## src/rtl/coin_acceptor.sv

```systemverilog
`default_nettype none
// ============================================================================
// Module      : coin_acceptor
// Description : Synchronises and debounces three coin sensors, then issues one
//               registered 2-bit coin code per physical coin, or a reject.
// Revision    : 1.0
// ============================================================================
module coin_acceptor #(
    parameter int DEBOUNCE_CYCLES = 4,
    parameter int GAP_CYCLES      = 2,
    parameter int STUCK_CYCLES    = 200
) (
    input  logic       clock,
    input  logic       reset,
    input  logic       sns_25,
    input  logic       sns_50,
    input  logic       sns_100,
    input  logic       accept_en,
    output logic [1:0] coin,
    output logic       reject,
    output logic       jam,
    output logic [7:0] acc_count
);

    localparam logic [7:0] C_DEB   = 8'(DEBOUNCE_CYCLES);
    localparam logic [7:0] C_GAP   = 8'(GAP_CYCLES);
    localparam logic [7:0] C_STUCK = 8'(STUCK_CYCLES);

    typedef enum logic [1:0] {
        IDLE     = 2'd0,
        DEBOUNCE = 2'd1,
        EMIT     = 2'd2,
        WAIT_REL = 2'd3
    } state_t;

    state_t     state_q, state_d;
    logic [2:0] sync1_q, sync2_q;
    logic [2:0] cap_q, cap_d;
    logic [1:0] fill_q, fill_d;
    logic [7:0] cnt_q, cnt_d;
    logic [7:0] gap_q, gap_d;
    logic [7:0] stuck_q, stuck_d;
    logic [7:0] acc_q, acc_d;
    logic [1:0] coin_q, coin_d;
    logic       reject_q, reject_d;
    logic       jam_q, jam_d;
    logic [2:0] sens;
    logic       cap_onehot;

    assign sens       = sync2_q;
    assign cap_onehot = (cap_q == 3'b001) || (cap_q == 3'b010) || (cap_q == 3'b100);

    // Release gap is not counted until the synchroniser has refilled after
    // reset, so a sensor held through reset cannot look like a clear gap.
    assign fill_d = (fill_q == 2'd2) ? fill_q : fill_q + 2'd1;

    always_comb begin
        state_d  = state_q;
        cap_d    = cap_q;
        cnt_d    = cnt_q;
        gap_d    = gap_q;
        stuck_d  = stuck_q;
        acc_d    = acc_q;
        jam_d    = jam_q;
        reject_d = 1'b0;
        coin_d   = 2'b11;
        case (state_q)
            IDLE: begin
                if (sens != 3'b000) begin
                    cap_d   = sens;
                    cnt_d   = 8'd1;
                    state_d = DEBOUNCE;
                end
            end
            DEBOUNCE: begin
                if (sens == 3'b000) begin
                    state_d = IDLE;
                end else if (sens != cap_q) begin
                    cap_d = sens;
                    cnt_d = 8'd1;
                end else if (cnt_q < C_DEB) begin
                    cnt_d = cnt_q + 8'd1;
                end else if (cap_onehot && accept_en) begin
                    state_d = EMIT;
                end else begin
                    reject_d = 1'b1;
                    state_d  = WAIT_REL;
                end
            end
            EMIT: begin
                coin_d  = cap_q[2] ? 2'b10 : (cap_q[1] ? 2'b01 : 2'b00);
                acc_d   = acc_q + 8'd1;
                state_d = WAIT_REL;
            end
            default: begin
                if (sens != 3'b000) begin
                    gap_d = 8'd0;
                    if (stuck_q != 8'hFF) begin
                        stuck_d = stuck_q + 8'd1;
                    end
                    if (stuck_d >= C_STUCK) begin
                        jam_d = 1'b1;
                    end
                end else if (fill_q == 2'd2) begin
                    if (gap_q + 8'd1 >= C_GAP) begin
                        state_d = IDLE;
                        gap_d   = 8'd0;
                        stuck_d = 8'd0;
                        jam_d   = 1'b0;
                    end else begin
                        gap_d = gap_q + 8'd1;
                    end
                end
            end
        endcase
    end

    always_ff @(posedge clock) begin
        if (!reset) begin
            sync1_q  <= 3'b000;
            sync2_q  <= 3'b000;
            fill_q   <= 2'd0;
            state_q  <= WAIT_REL;
            cap_q    <= 3'b000;
            cnt_q    <= 8'd0;
            gap_q    <= 8'd0;
            stuck_q  <= 8'd0;
            acc_q    <= 8'd0;
            coin_q   <= 2'b11;
            reject_q <= 1'b0;
            jam_q    <= 1'b0;
        end else begin
            sync1_q  <= {sns_100, sns_50, sns_25};
            sync2_q  <= sync1_q;
            fill_q   <= fill_d;
            state_q  <= state_d;
            cap_q    <= cap_d;
            cnt_q    <= cnt_d;
            gap_q    <= gap_d;
            stuck_q  <= stuck_d;
            acc_q    <= acc_d;
            coin_q   <= coin_d;
            reject_q <= reject_d;
            jam_q    <= jam_d;
        end
    end

    assign coin      = coin_q;
    assign reject    = reject_q;
    assign jam       = jam_q;
    assign acc_count = acc_q;

endmodule
`default_nettype wire
```

## config.mk

```make
export PLATFORM = asap7
export DESIGN_NAME = coin_acceptor
export DESIGN_NICKNAME = d
export VERILOG_FILES = /design/src/rtl/coin_acceptor.sv
export SDC_FILE = /design/constraint.sdc
export NUM_CORES = 1
export LEC_CHECK = 0
export BUFFER_PORTS_ARGS = -buffer_cell BUFx2_ASAP7_75t_R
export CORE_ASPECT_RATIO = 2
export CORE_MARGIN = 1.2
export CORE_UTILIZATION = 38
export CORNER = BC
export CTS_CLUSTER_SIZE = 16
export DETAILED_ROUTE_END_ITERATION = 16
export GPL_TIMING_DRIVEN = 0
export PLACE_DENSITY_LB_ADDON = 0.25
export SETUP_SLACK_MARGIN = 10.0
export SYNTH_ARGS = -nofsm -noshare
export SYNTH_HDL_FRONTEND = slang
export SYNTH_SLANG_ARGS = --single-unit
export TNS_END_PERCENT = 30
```

## constraint.sdc

```tcl
# times in ps, capacitances in fF
create_clock -name clock -period 190 [get_ports clock]
set_clock_uncertainty 20 [all_clocks]
set_input_delay 28.5 -clock clock [delete_from_list [all_inputs] [get_ports clock]]
set_output_delay 28.5 -clock clock [all_outputs]
set_load 2 [all_outputs]
```

==> results.txt, run 1 <==
----------------------------------------------------
[Layout]
  Post-layout utilization of the core ... 0.515
  Share of cells above drive strength 1 ... 0.430
  Number of inserted diodes ... 0
  Most frequent standard cell in the layout excluding fill and tap cells ... DFFHQNx1_ASAP7_75t_R
  Post-synthesis to final-layout area growth ... 31.3%
  Net count, final ... 270
  Layout fillers ... 380
  Footprint of the multi-input gates ... 13.8 µm²
  Commonest cells after routing, fill and taps aside ... 37 x DFFHQNx1_ASAP7_75t_R, 32 x INVx1_ASAP7_75t_R, 30 x BUFx2_ASAP7_75t_R
  FF/Latch Area ... around 12 µm²

[Floorplanning]
  Core Region ... just over 70 µm²
  Num rows ... 44
  DIE AREA ... 122 µm²
  Y dimension of the die ... 14.5 µm
  I/O pin count ... 18
  Initial Util ... 0.392
  Die width ... 8.44 µm

[Worst setup path]
  Critical path endpoint category ... register
  Maximum fanout count along the critical path ... 3
  Data required time at the worst endpoint ... between 200 and 250 ps
  Crit-path slowest cell ... DFFHQNx1_ASAP7_75t_R
  Worst setup path class ... register to register
  CP Cell Sequence ... BUFx6f -> INVx4 -> OR4x2 -> BUFx3 -> OR3x4 -> NAND2x1 -> AND3x1
  Delay of the slowest critical-path stage ... 41 ps
  Launch point of the critical path ... state_q[0]
  Arrival @ worst endpoint ... 212 ps
  Worst setup SP type ... register
  Reg2reg start ... state_q[0]

[STA]
  Total Negative Setup Slacks ... -49.7 ps
  Final worst-path cycle share ... 1.04
  Fin Hold WS ... just under 5 ps
  Max_slew headroom ... 0.825
  Final setup violation count ... 15
  Slew at the pin closest to its max-slew limit ... 55.9 ps
  Setup repair after global routing missed its margin ... yes
  F_max ... 5080 MHz
  Count of endpoints failing hold in the final timing report ... 0
  Worst-case setup margin in the final layout ... -6.72 ps
  Fin crit period ... 197 ps
  Max-slew violation total from the final report ... 0

[Pwr]
  Final total power ... 761 µW
  Leakage power figure ... 24.4 nW
  Worst ir drop on vdd ... 0.00499 V
  Cell area power density ... 20900 nW/µm²

[Clock tree]
  CTS sink cnt ... 42
  Number of buffers created by CTS ... 5
  CTS root buffer ... BUFx4_ASAP7_75t_R
  Clock Pin Slew Worst Setup and Hold Paths ... 21 ps
  Clock tree from TritonCTS ... built
  Clock latency on the worst-skew pair ... between 40 and 50 ps
  H-tree lvl count ... 2
  Maximum count of clock buffers along a single path ... 2

[Placement]
  Routability cong. ... 0.484
  Dpl hpwl ... ~320 µm
  Count of port buffers added during placement ... 17

[Route]
  Routed wire length per instance ... 1.25 µm
  Via count normalized by instance count ... 5.14
  First-iteration detailed-routing DRC count ... 32
  Total iterations of the first detailed-routing run ... 2
  Number of remaining DRC errors ... 0
  Antenna viol nets, final ... 0
  Via Count ... 1813
  Aggregate routed wire length ... 443 µm

[GRT]
  Vias in the first global route ... ~1900
  Total global routing overflow ... 0
  Overall routing resource usage ... 0.0484
  Pin count of the biggest net entering global routing ... 16
  First-pass GRT wire length ... 771 µm

[Job]
  Number of max-cap violations ... 0

[Yosys]
  Async set-reset flop share out of synthesis ... 0
  Proportion of synthesized chip area in sequential cells ... 0.442
  Predominant post-synthesis flop cell ... DFFHQNx1_ASAP7_75t_R
  Syn nets ... 216
  Count of mapped cells out of synthesis ... 210
  Count of warnings emitted by yosys ... 1
  Distinct cell type count after synthesis ... 33
  Average cell area after synthesis ... 0.132 µm²
  Number of storage elements in the synthesis netlist ... 42
  Netlist area before placement ... 27.7 µm²

[Min path]
  Source of the worst hold timing path ... reset
  Worst hold-check path type ... input pin to register

[Outcome]
  Result of the run ... complete, but fails checks
  Violated checks ... setup timing

----------------------------------------------------
==> synth_stat cells, drive strengths merged, types with 2 or more instances <==
| master | number | area (µm²) |
|---|---|---|
| DFFHQN | 42 | 12.2 |
| INV | 33 | 1.49 |
| OR2 | 5 | 0.437 |
| XOR2 | 2 | 0.321 |
| OAI21 | 7 | 0.816 |
| AND2 | 11 | 0.962 |
| AND4 | 3 | 0.306 |
| NOR2 | 14 | 1.22 |
| AND5 | 2 | 0.233 |
| OA21 | 8 | 0.816 |
| NAND3 | 2 | 0.321 |
| BUF | 5 | 0.452 |
| AOI21 | 2 | 0.233 |
| AO21 | 10 | 0.875 |
| XNOR2 | 5 | 0.816 |
| AOI211 | 3 | 0.525 |
| NAND2 | 12 | 1.11 |
| OA211 | 7 | 0.816 |
| OR4 | 9 | 0.948 |
| OR3 | 11 | 1.01 |
| AND3 | 13 | 1.15 |
==> cells by family (layout without fill, tap and decap cells) <==
family / Yosys count / after routing / synth area share
xor+xnor: 7 / 7 / 0.0411
buf+inv: 38 / 93 / 0.0700
flops: 42 / 42 / 0.442
simple gates: 83 / 83 / 0.282
compound gates: 40 / 40 / 0.164
==> path summary, 6_finish.rpt <==
kind | endpoint | slack [ps] | cells after the start
max reg2reg | acc_count[4] | -7 | 7
min reg2reg | sens[1] | 15 | 1
max | acc_count[4] | -7 | 7
min | cnt_q[2] | 5 | 4
==> critical path: cells and delay by family (launching register included) <==
family	cells	cell delay, ps
simple gates	4	91
flops	1	41
buf+inv	3	36
==> routing by layer <==
| metal | routed length [µm] | vias to the layer above | track usage |
|---|---|---|---|
| M4 | 25 | 11 | 0.0174 |
| M2 | 177 | 950 | 0.100 |
| M7 | 0 | - | 0 |
| M5 | 9 | 0 | 0.0149 |
| M3 | 230 | 42 | 0.102 |
| M6 | 0 | 0 | 0 |
| M1 | - | 810 | - |
==> power by group <==
part           internal [mW]  total, mW  switching [mW]
Sequential             0.344      0.353         0.00959
Clock                  0.208      0.335           0.127
Combinational         0.0408     0.0732          0.0324
==> registers in the layout, indices dropped and copies added (netlist names) <==
signal     count
cnt_q          8
cap_q          3
sens           3
stuck_q        8
state_q        2
reject         1
fill_q         2
acc_count      8
jam            1
coin           2
sync1_q        3
gap_q          1
==> cell type report <==
| cell class | count | share of cell area |
|---|---|---|
| inverters | 33 | 0.0409 |
| multi-input cells | 130 | 0.381 |
| clock inverters | 1 | 0.00882 |
| plain buffers | 5 | 0.0160 |
| clock buffers | 7 | 0.0381 |
| flip-flops and latches | 42 | 0.339 |
| repair buffers | 47 | 0.106 |
| well taps | 88 | 0.0706 |
==> timing repair <==
action / CTS / global route
hold buffers: 11 / 0
setup endpoints to repair: 24 / 28
gates resized for setup: 9 / 1
endpoints found under the hold margin: 10 / 0
pin swaps: 9 / 21
setup buffers: 17 / 2
==> through the flow <==
| stage | worst slack, ps | instances | instance area [µm²] |
|---|---|---|---|
| detailed placement | -20.1 | 315 | 31.8 |
| floorplan | -12.0 | 210 | 28.0 |
| global placement | -20.1 | 315 | 31.8 |
| CTS | -6.59 | 351 | 36.1 |
| finish | -6.72 | 353 | 36.3 |
| global route | -9.57 | 353 | 36.3 |
(Power assumes the default switching activity.)
==> run 2: changes to the inputs <==
--- a/config.mk
+++ b/config.mk
@@ -5,13 +5,12 @@
 export SDC_FILE = /design/constraint.sdc
 export NUM_CORES = 1
 export LEC_CHECK = 0
-export BUFFER_PORTS_ARGS = -buffer_cell BUFx2_ASAP7_75t_R
 export CORE_ASPECT_RATIO = 2
-export CORE_MARGIN = 1.2
 export CORE_UTILIZATION = 38
 export CORNER = BC
 export CTS_CLUSTER_SIZE = 16
 export DETAILED_ROUTE_END_ITERATION = 16
+export DONT_BUFFER_PORTS = 1
 export GPL_TIMING_DRIVEN = 0
 export PLACE_DENSITY_LB_ADDON = 0.25
 export SETUP_SLACK_MARGIN = 10.0
==> run 2 against run 1 <==
Against the previous run:
- the flow finishes with violations (hold timing, setup timing)
- sequential power about the same
- flip-flop and latch count unchanged
- hold slack got worse by 34 ps
- wire length increased by 16%
- non-clock buffer count decreased by 1
- cell count decreased by 0.28%
- critical path depth decreased by 1
- cell area decreased by 2.2%
- register-to-register slack about the same
- critical path type unchanged
==> results.txt, run 2 (synthesized netlist as in run 1, its figures left out) <==
----------------------------------------------------
[STA]
  Fin Hold WS ... -29.6 ps (-34.4 ps)
  Fin crit period ... 197 ps (+0.240 ps)
  Total Negative Setup Slacks ... -60.0 ps (-10.4 ps)
  Max_slew headroom ... 0.864 (+0.0389)
  Final worst-path cycle share ... 1.04 (+0.00126)
  Worst-case setup margin in the final layout ... -6.96 ps (-0.240 ps)
  Max-slew violation total from the final report ... 0 (unchanged)
  Setup repair after global routing missed its margin ... yes
  Count of endpoints failing hold in the final timing report ... 14 (+14)
  Final setup violation count ... 17 (+2)
  F_max ... 5080 MHz (-0.12%)
  Slew at the pin closest to its max-slew limit ... 43.4 ps (-12.5 ps)

[Pwr]
  Sw Ratio ... 0.230 (+0.00841)
  Share of power burned in registers ... 0.542 (+0.078)
  Internal portion of total power ... 503 µW (-15%)
  Worst ir drop on vdd ... 0.00433 V (-13%)
  Part of the total power dissipated in combinational logic ... 0.112 (+0.016)
  P_sw ... 151 µW (-11%)
  Leakage power figure ... 24.0 nW (-1.6%)
  Clock group share of total power ... 0.346 (-0.094)
  Cell area power density ... 18400 nW/µm² (-12%)

[Route]
  Aggregate routed wire length ... 516 µm (+16%)
  Via count normalized by instance count ... 5.41 (+5.4%)
  Routed wire length per instance ... 1.47 µm (+17%)
  Number of remaining DRC errors ... 0 (unchanged)
  Total iterations of the first detailed-routing run ... 2 (unchanged)
  Antenna viol nets, final ... 0 (unchanged)
  Via Count ... 1905 (+5.1%)
  First-iteration detailed-routing DRC count ... 38 (+19%)

[Worst setup path]
  Destination of the worst register-to-register timing path ... cap_q[1]
  Delay of the slowest critical-path stage ... 52 ps (+10 ps)
  Data required time at the worst endpoint ... 209 ps (+3 ps)
  Slack of the worst reg-to-reg path ... -7 ps (about the same)
  Reg2reg start ... sens[2]
  Critical path endpoint category ... register
  Worst setup path class ... register to register
  Worst setup SP type ... register
  Crit-path slowest cell ... DFFHQNx2_ASAP7_75t_R
  Depth of the worst register-to-register path ... 6 (-1)
  CP Cell Sequence ... XNOR2x2 -> AND5x2 -> OR2x2 -> BUFx6f -> NAND2x1 -> OA211x2
  Arrival @ worst endpoint ... 216 ps (+3 ps)
  Maximum fanout count along the critical path ... 8 (+5)

[Clock tree]
  Clock tree from TritonCTS ... built
  H-tree lvl count ... 2 (unchanged)
  Clock Pin Slew Worst Setup and Hold Paths ... 17 ps (-4 ps)
  Clock latency on the worst-skew pair ... 42 ps (about the same)
  CTS root buffer ... BUFx4_ASAP7_75t_R
  CTS sink cnt ... 42 (unchanged)
  Number of buffers created by CTS ... 5 (unchanged)
  Maximum count of clock buffers along a single path ... 2 (unchanged)
  CTS Hold Buffers Added ... 24 (+13)

[Min path]
  Worst hold-check path type ... input pin to register
  Source of the worst hold timing path ... reset
  Destination of the worst hold path ... cnt_q[2]
  Count of cells along the worst hold path ... 2 (-2)

[GRT]
  Overall routing resource usage ... 0.0604 (+0.0121)
  Total global routing overflow ... 0 (unchanged)
  Vias in the first global route ... 1950 (+5.0%)
  First-pass GRT wire length ... 849 µm (+10%)
  Pin count of the biggest net entering global routing ... 13 (-3)

[Floorplanning]
  Num rows ... 44 (unchanged)
  Core Region ... 71.2 µm² (+0.91%)
  DIE AREA ... 113 µm² (-7.4%)
  Initial Util ... 0.389 (-0.00354)
  Die width ... 8.04 µm (-4.7%)
  I/O pin count ... 18 (unchanged)
  Y dimension of the die ... 14.1 µm (-2.8%)

[Placement]
  Count of port buffers added during placement ... 0 (-17)
  Dpl hpwl ... 351 µm (+8.6%)
  Routability cong. ... 0.491 (+1.4%)

[Layout]
  Most frequent standard cell in the layout excluding fill and tap cells ... DFFHQNx1_ASAP7_75t_R
  Commonest cells after routing, fill and taps aside ... 36 x DFFHQNx1_ASAP7_75t_R, 32 x INVx1_ASAP7_75t_R, 27 x BUFx2_ASAP7_75t_R
  Post-synthesis to final-layout area growth ... 28.4%
  Number of inserted diodes ... 0 (unchanged)
  Post-layout utilization of the core ... 0.499 (-0.0159)
  Net count, final ... 269 (-0.37%)
  Share of cells above drive strength 1 ... 0.436 (+0.00542)

[Job]
  Number of max-cap violations ... 0 (unchanged)

[Outcome]
  Result of the run ... complete, but fails checks
  Violated checks ... hold timing, setup timing

----------------------------------------------------
## run 2: worst max-delay path by stage
stage	cells past startpoint	from	slack, ps	endpoint
floorplan	5	stuck_q[0]	-12	stuck_q[7]
global placement	6	state_q[0]	-21	acc_count[7]
detailed placement	6	state_q[0]	-20	acc_count[7]
CTS	6	state_q[0]	-6	acc_count[7]
global route	6	sens[2]	-12	cap_q[1]
finish	6	sens[2]	-7	cap_q[1]
## run 2: final cells by class
type | instances | area [µm²]
Fill cell | 393 | 35.7
Multi-Input combinational cell | 130 | 13.9
Sequential cell | 42 | 12.3
Timing Repair Buffer | 46 | 3.85
Tap cell | 88 | 2.57
Inverter | 33 | 1.49
Clock buffer | 8 | 0.933
Buffer | 5 | 0.525
## run 2: worst max-delay path: cells and delay by family (launching register included)
family                 cells  cell delay (ps)
buffers and inverters      1               15
flip-flops                 1               51
XOR/XNOR                   1               26
AO/OA/AOI/OAI              1               25
AND/OR/NAND/NOR            3               54
## run 2: what timing repair did
item | in CTS | in global routing
resized for setup | 8 | 5
pin swaps | 12 | 11
cloned | 0 | 0
endpoints found under the setup margin | 24 | 28
endpoints found under the hold margin | 37 | 14
setup buffers | 19 | 3
## run 2: metrics by stage
step | instances | setup slack, ps | instance area (µm²) | total power [mW]
2_1_floorplan | 210 | -12.0 | 28.0 | 0.416
3_3_place_gp | 298 | -20.6 | 30.5 | 0.422
3_5_place_dp | 298 | -20.0 | 30.5 | 0.422
4_1_cts | 349 | -6.03 | 35.1 | 0.658
5_1_grt | 352 | -11.7 | 35.5 | 0.670
6_report | 352 | -6.96 | 35.5 | 0.653
## run 2: routing by layer
metal,vias up,wire length [µm],track usage
M7,-,0,0
M6,0,0,0
M5,0,15,0.0233
M4,15,22,0.0209
M3,47,316,0.152
M2,1035,161,0.0931
M1,808,-,-
## run 2: power groups by stage
stage / combinational [mW] / clock, mW / sequential [mW]
floorplan: 0.0487 / 0 / 0.367
global placement: 0.0529 / 0 / 0.369
detailed placement: 0.0534 / 0 / 0.369
CTS: 0.0724 / 0.231 / 0.354
global route: 0.0762 / 0.240 / 0.354
finish: 0.0733 / 0.226 / 0.354
==> run 3: changes to the inputs <==
--- a/config.mk
+++ b/config.mk
@@ -11,7 +11,6 @@
 export CTS_CLUSTER_SIZE = 16
 export DETAILED_ROUTE_END_ITERATION = 16
 export DONT_BUFFER_PORTS = 1
-export GPL_TIMING_DRIVEN = 0
 export PLACE_DENSITY_LB_ADDON = 0.25
 export SETUP_SLACK_MARGIN = 10.0
 export SYNTH_ARGS = -nofsm -noshare
==> constraint.sdc (replaced) <==
# times in ps, capacitances in fF
create_clock -name clock -period 190 [get_ports clock]
set_clock_uncertainty 20 [all_clocks]
set_input_delay 9.5 -clock clock [delete_from_list [all_inputs] [get_ports clock]]
set_output_delay 9.5 -clock clock [all_outputs]
set_load 2 [all_outputs]
==> run 3 against run 2 <==
Against the previous run:
- the run ends with hold timing unresolved
- core utilization increased by 2.1 points
- hold slack worse by 23 ps
- clock-buffer cell count stayed put
- non-clock buffer count is 21 higher
- power grew 3.2%
- register-to-register slack better by 9 ps
- cell count grew 6.0%
- global-route usage shrank 0.23 points
- flip-flop and latch count is the same
- sequential power hardly changed
- maximum frequency grew 4.5%
==> results.txt, run 3 (synthesized netlist as in run 1, its figures left out) <==
----------------------------------------------------
[Outcome]
  Result of the run ... complete, but fails checks
  Violated checks ... hold timing

[Pwr]
  Cell area power density ... 18200 nW/µm² (-1.0%)
  Worst ir drop on vdd ... 0.00418 V (-3.5%)
  Leakage power figure ... 25.2 nW (+5.0%)

[Route]
  Total iterations of the first detailed-routing run ... 2 (unchanged)
  Number of remaining DRC errors ... 0 (unchanged)
  Via Count ... 1950 (+2.4%)
  Via count normalized by instance count ... 5.23 (-3.4%)
  Aggregate routed wire length ... 489 µm (-5.2%)
  Antenna viol nets, final ... 0 (unchanged)
  Routed wire length per instance ... 1.31 µm (-11%)
  First-iteration detailed-routing DRC count ... 29 (-24%)

[Worst setup path]
  Worst setup SP type ... register
  Launch point of the critical path ... state_q[0]
  Worst setup path class ... register to register
  Arrival @ worst endpoint ... 204 ps (-11 ps)
  Maximum fanout count along the critical path ... 4 (-4)
  Data required time at the worst endpoint ... 206 ps (-3 ps)
  Slack of the worst reg-to-reg path ... 2 ps (+9 ps)
  Critical path endpoint category ... register
  Reg2reg start ... state_q[0]

[Floorplanning]
  Y dimension of the die ... 14.1 µm (unchanged)
  I/O pin count ... 18 (unchanged)
  Num rows ... 44 (unchanged)
  Core Region ... 71.2 µm² (unchanged)
  Initial Util ... 0.389 (unchanged)
  Die width ... 8.04 µm (unchanged)
  DIE AREA ... 113 µm² (unchanged)

[STA]
  Final setup violation count ... 0 (-17)
  Fin Hold WS ... -52.8 ps (-23.2 ps)
  Setup repair after global routing missed its margin ... yes
  Count of endpoints failing hold in the final timing report ... 30 (+16)
  Max-slew violation total from the final report ... 0 (unchanged)
  Slew at the pin closest to its max-slew limit ... 37.3 ps (-6.09 ps)
  Total Negative Setup Slacks ... 0 ps (+60.0 ps)
  Final worst-path cycle share ... 0.992 (-0.0451)
  Max_slew headroom ... 0.883 (+0.0190)
  F_max ... 5310 MHz (+4.5%)
  Fin crit period ... 188 ps (-8.56 ps)

[Clock tree]
  Number of buffers created by CTS ... 5 (unchanged)
  Clock tree from TritonCTS ... built
  Clock Pin Slew Worst Setup and Hold Paths ... 18 ps (about the same)
  CTS Hold Buffers Added ... 35 (+46%)
  H-tree lvl count ... 2 (unchanged)
  CTS sink cnt ... 42 (unchanged)
  Maximum count of clock buffers along a single path ... 2 (unchanged)
  CTS root buffer ... BUFx4_ASAP7_75t_R
  Clock latency on the worst-skew pair ... 42 ps (about the same)

[GRT]
  Vias in the first global route ... 2028 (+4.0%)
  First-pass GRT wire length ... 838 µm (-1.3%)
  Overall routing resource usage ... 0.0582 (-0.00227)
  Pin count of the biggest net entering global routing ... 25 (+12)
  Total global routing overflow ... 0 (unchanged)

[Placement]
  Count of port buffers added during placement ... 0 (unchanged)
  Dpl hpwl ... 366 µm (+4.4%)
  Routability cong. ... 0.501 (+2.1%)

[Layout]
  Commonest cells after routing, fill and taps aside ... 40 x DFFHQNx1_ASAP7_75t_R, 36 x BUFx2_ASAP7_75t_R, 34 x BUFx3_ASAP7_75t_R
  Post-synthesis to final-layout area growth ... 33.9%
  Number of inserted diodes ... 0 (unchanged)
  Share of cells above drive strength 1 ... 0.453 (+0.0170)
  Layout fillers ... 373 (-5.1%)
  Most frequent standard cell in the layout excluding fill and tap cells ... DFFHQNx1_ASAP7_75t_R
  Net count, final ... 290 (+7.8%)

[Job]
  Number of max-cap violations ... 0 (unchanged)

[Min path]
  Worst hold-check path type ... input pin to register
  Source of the worst hold timing path ... reset

----------------------------------------------------
run 3: cell count changes in the layout (fill, tap and decap cells not counted), sizes merged:
| cell | delta |
|---|---|
| BUF | +21 |
run 3: worst paths after layout:
check / endpoint / depth (start not counted)
setup / recovery: acc_count[7] / 5
hold / removal: cnt_q[1] / 1
setup reg to reg: acc_count[7] / 5
hold reg to reg: sens[2] / 1
run 3: layout make-up:
cell class | instances | area (µm²) | area share
Timing Repair Buffer | 72 | 5.96 | 0.161
Clock buffer | 8 | 0.933 | 0.0252
Sequential cell | 42 | 12.3 | 0.331
Tap cell | 88 | 2.57 | 0.0692
Multi-Input combinational cell | 130 | 13.9 | 0.374
Inverter | 33 | 1.49 | 0.0401
run 3: through the flow:
step / util / setup WS [ps] / std cells / power [mW] / cell area (µm²)
3_3_place_gp: 0.461 / -4.72 / 324 / 0.433 / 32.8
5_1_grt: 0.521 / -3.49 / 373 / 0.691 / 37.1
2_1_floorplan: - / -12.0 / 210 / 0.416 / 28.0
6_report: 0.521 / 1.60 / 373 / 0.674 / 37.1
3_5_place_dp: 0.461 / -6.01 / 324 / 0.433 / 32.8
4_1_cts: 0.520 / 0.876 / 373 / 0.679 / 37.1
run 3: layer usage:
metal,global-route usage,part of all wire,wire (µm),vias up
M6,0,0,0,0
M7,0,0,0,-
M5,0.0218,0.031,15,0
M4,0.0187,0.049,24,14
M2,0.0898,0.32,156,1039
M1,-,-,-,850
M3,0.148,0.60,293,47
run 3: power breakdown:
part / internal, mW / total, mW / leakage [nW] / switching, mW
logic: 0.0600 / 0.0984 / 17.6 / 0.0384
registers: 0.344 / 0.352 / 6.81 / 0.00724
clock network: 0.118 / 0.224 / 0.739 / 0.107
run 3: critical path, cell delays in order, from the launching register on:
cell and delay [ps]:
DFFHQNx1_ASAP7_75t_R 47, INVx4_ASAP7_75t_R 6, OR4x2_ASAP7_75t_R 34, OR5x1_ASAP7_75t_R 41, OAI21x1_ASAP7_75t_R 12, AND3x2_ASAP7_75t_R 21
run 3: repair_timing:
item | 4_1_cts | 5_1_grt
pin swaps | 10 | 17
endpoints found under the setup margin | 22 | 23
endpoints found under the hold margin | 42 | 31
setup buffers | 6 | 0
resized for setup | 4 | 1
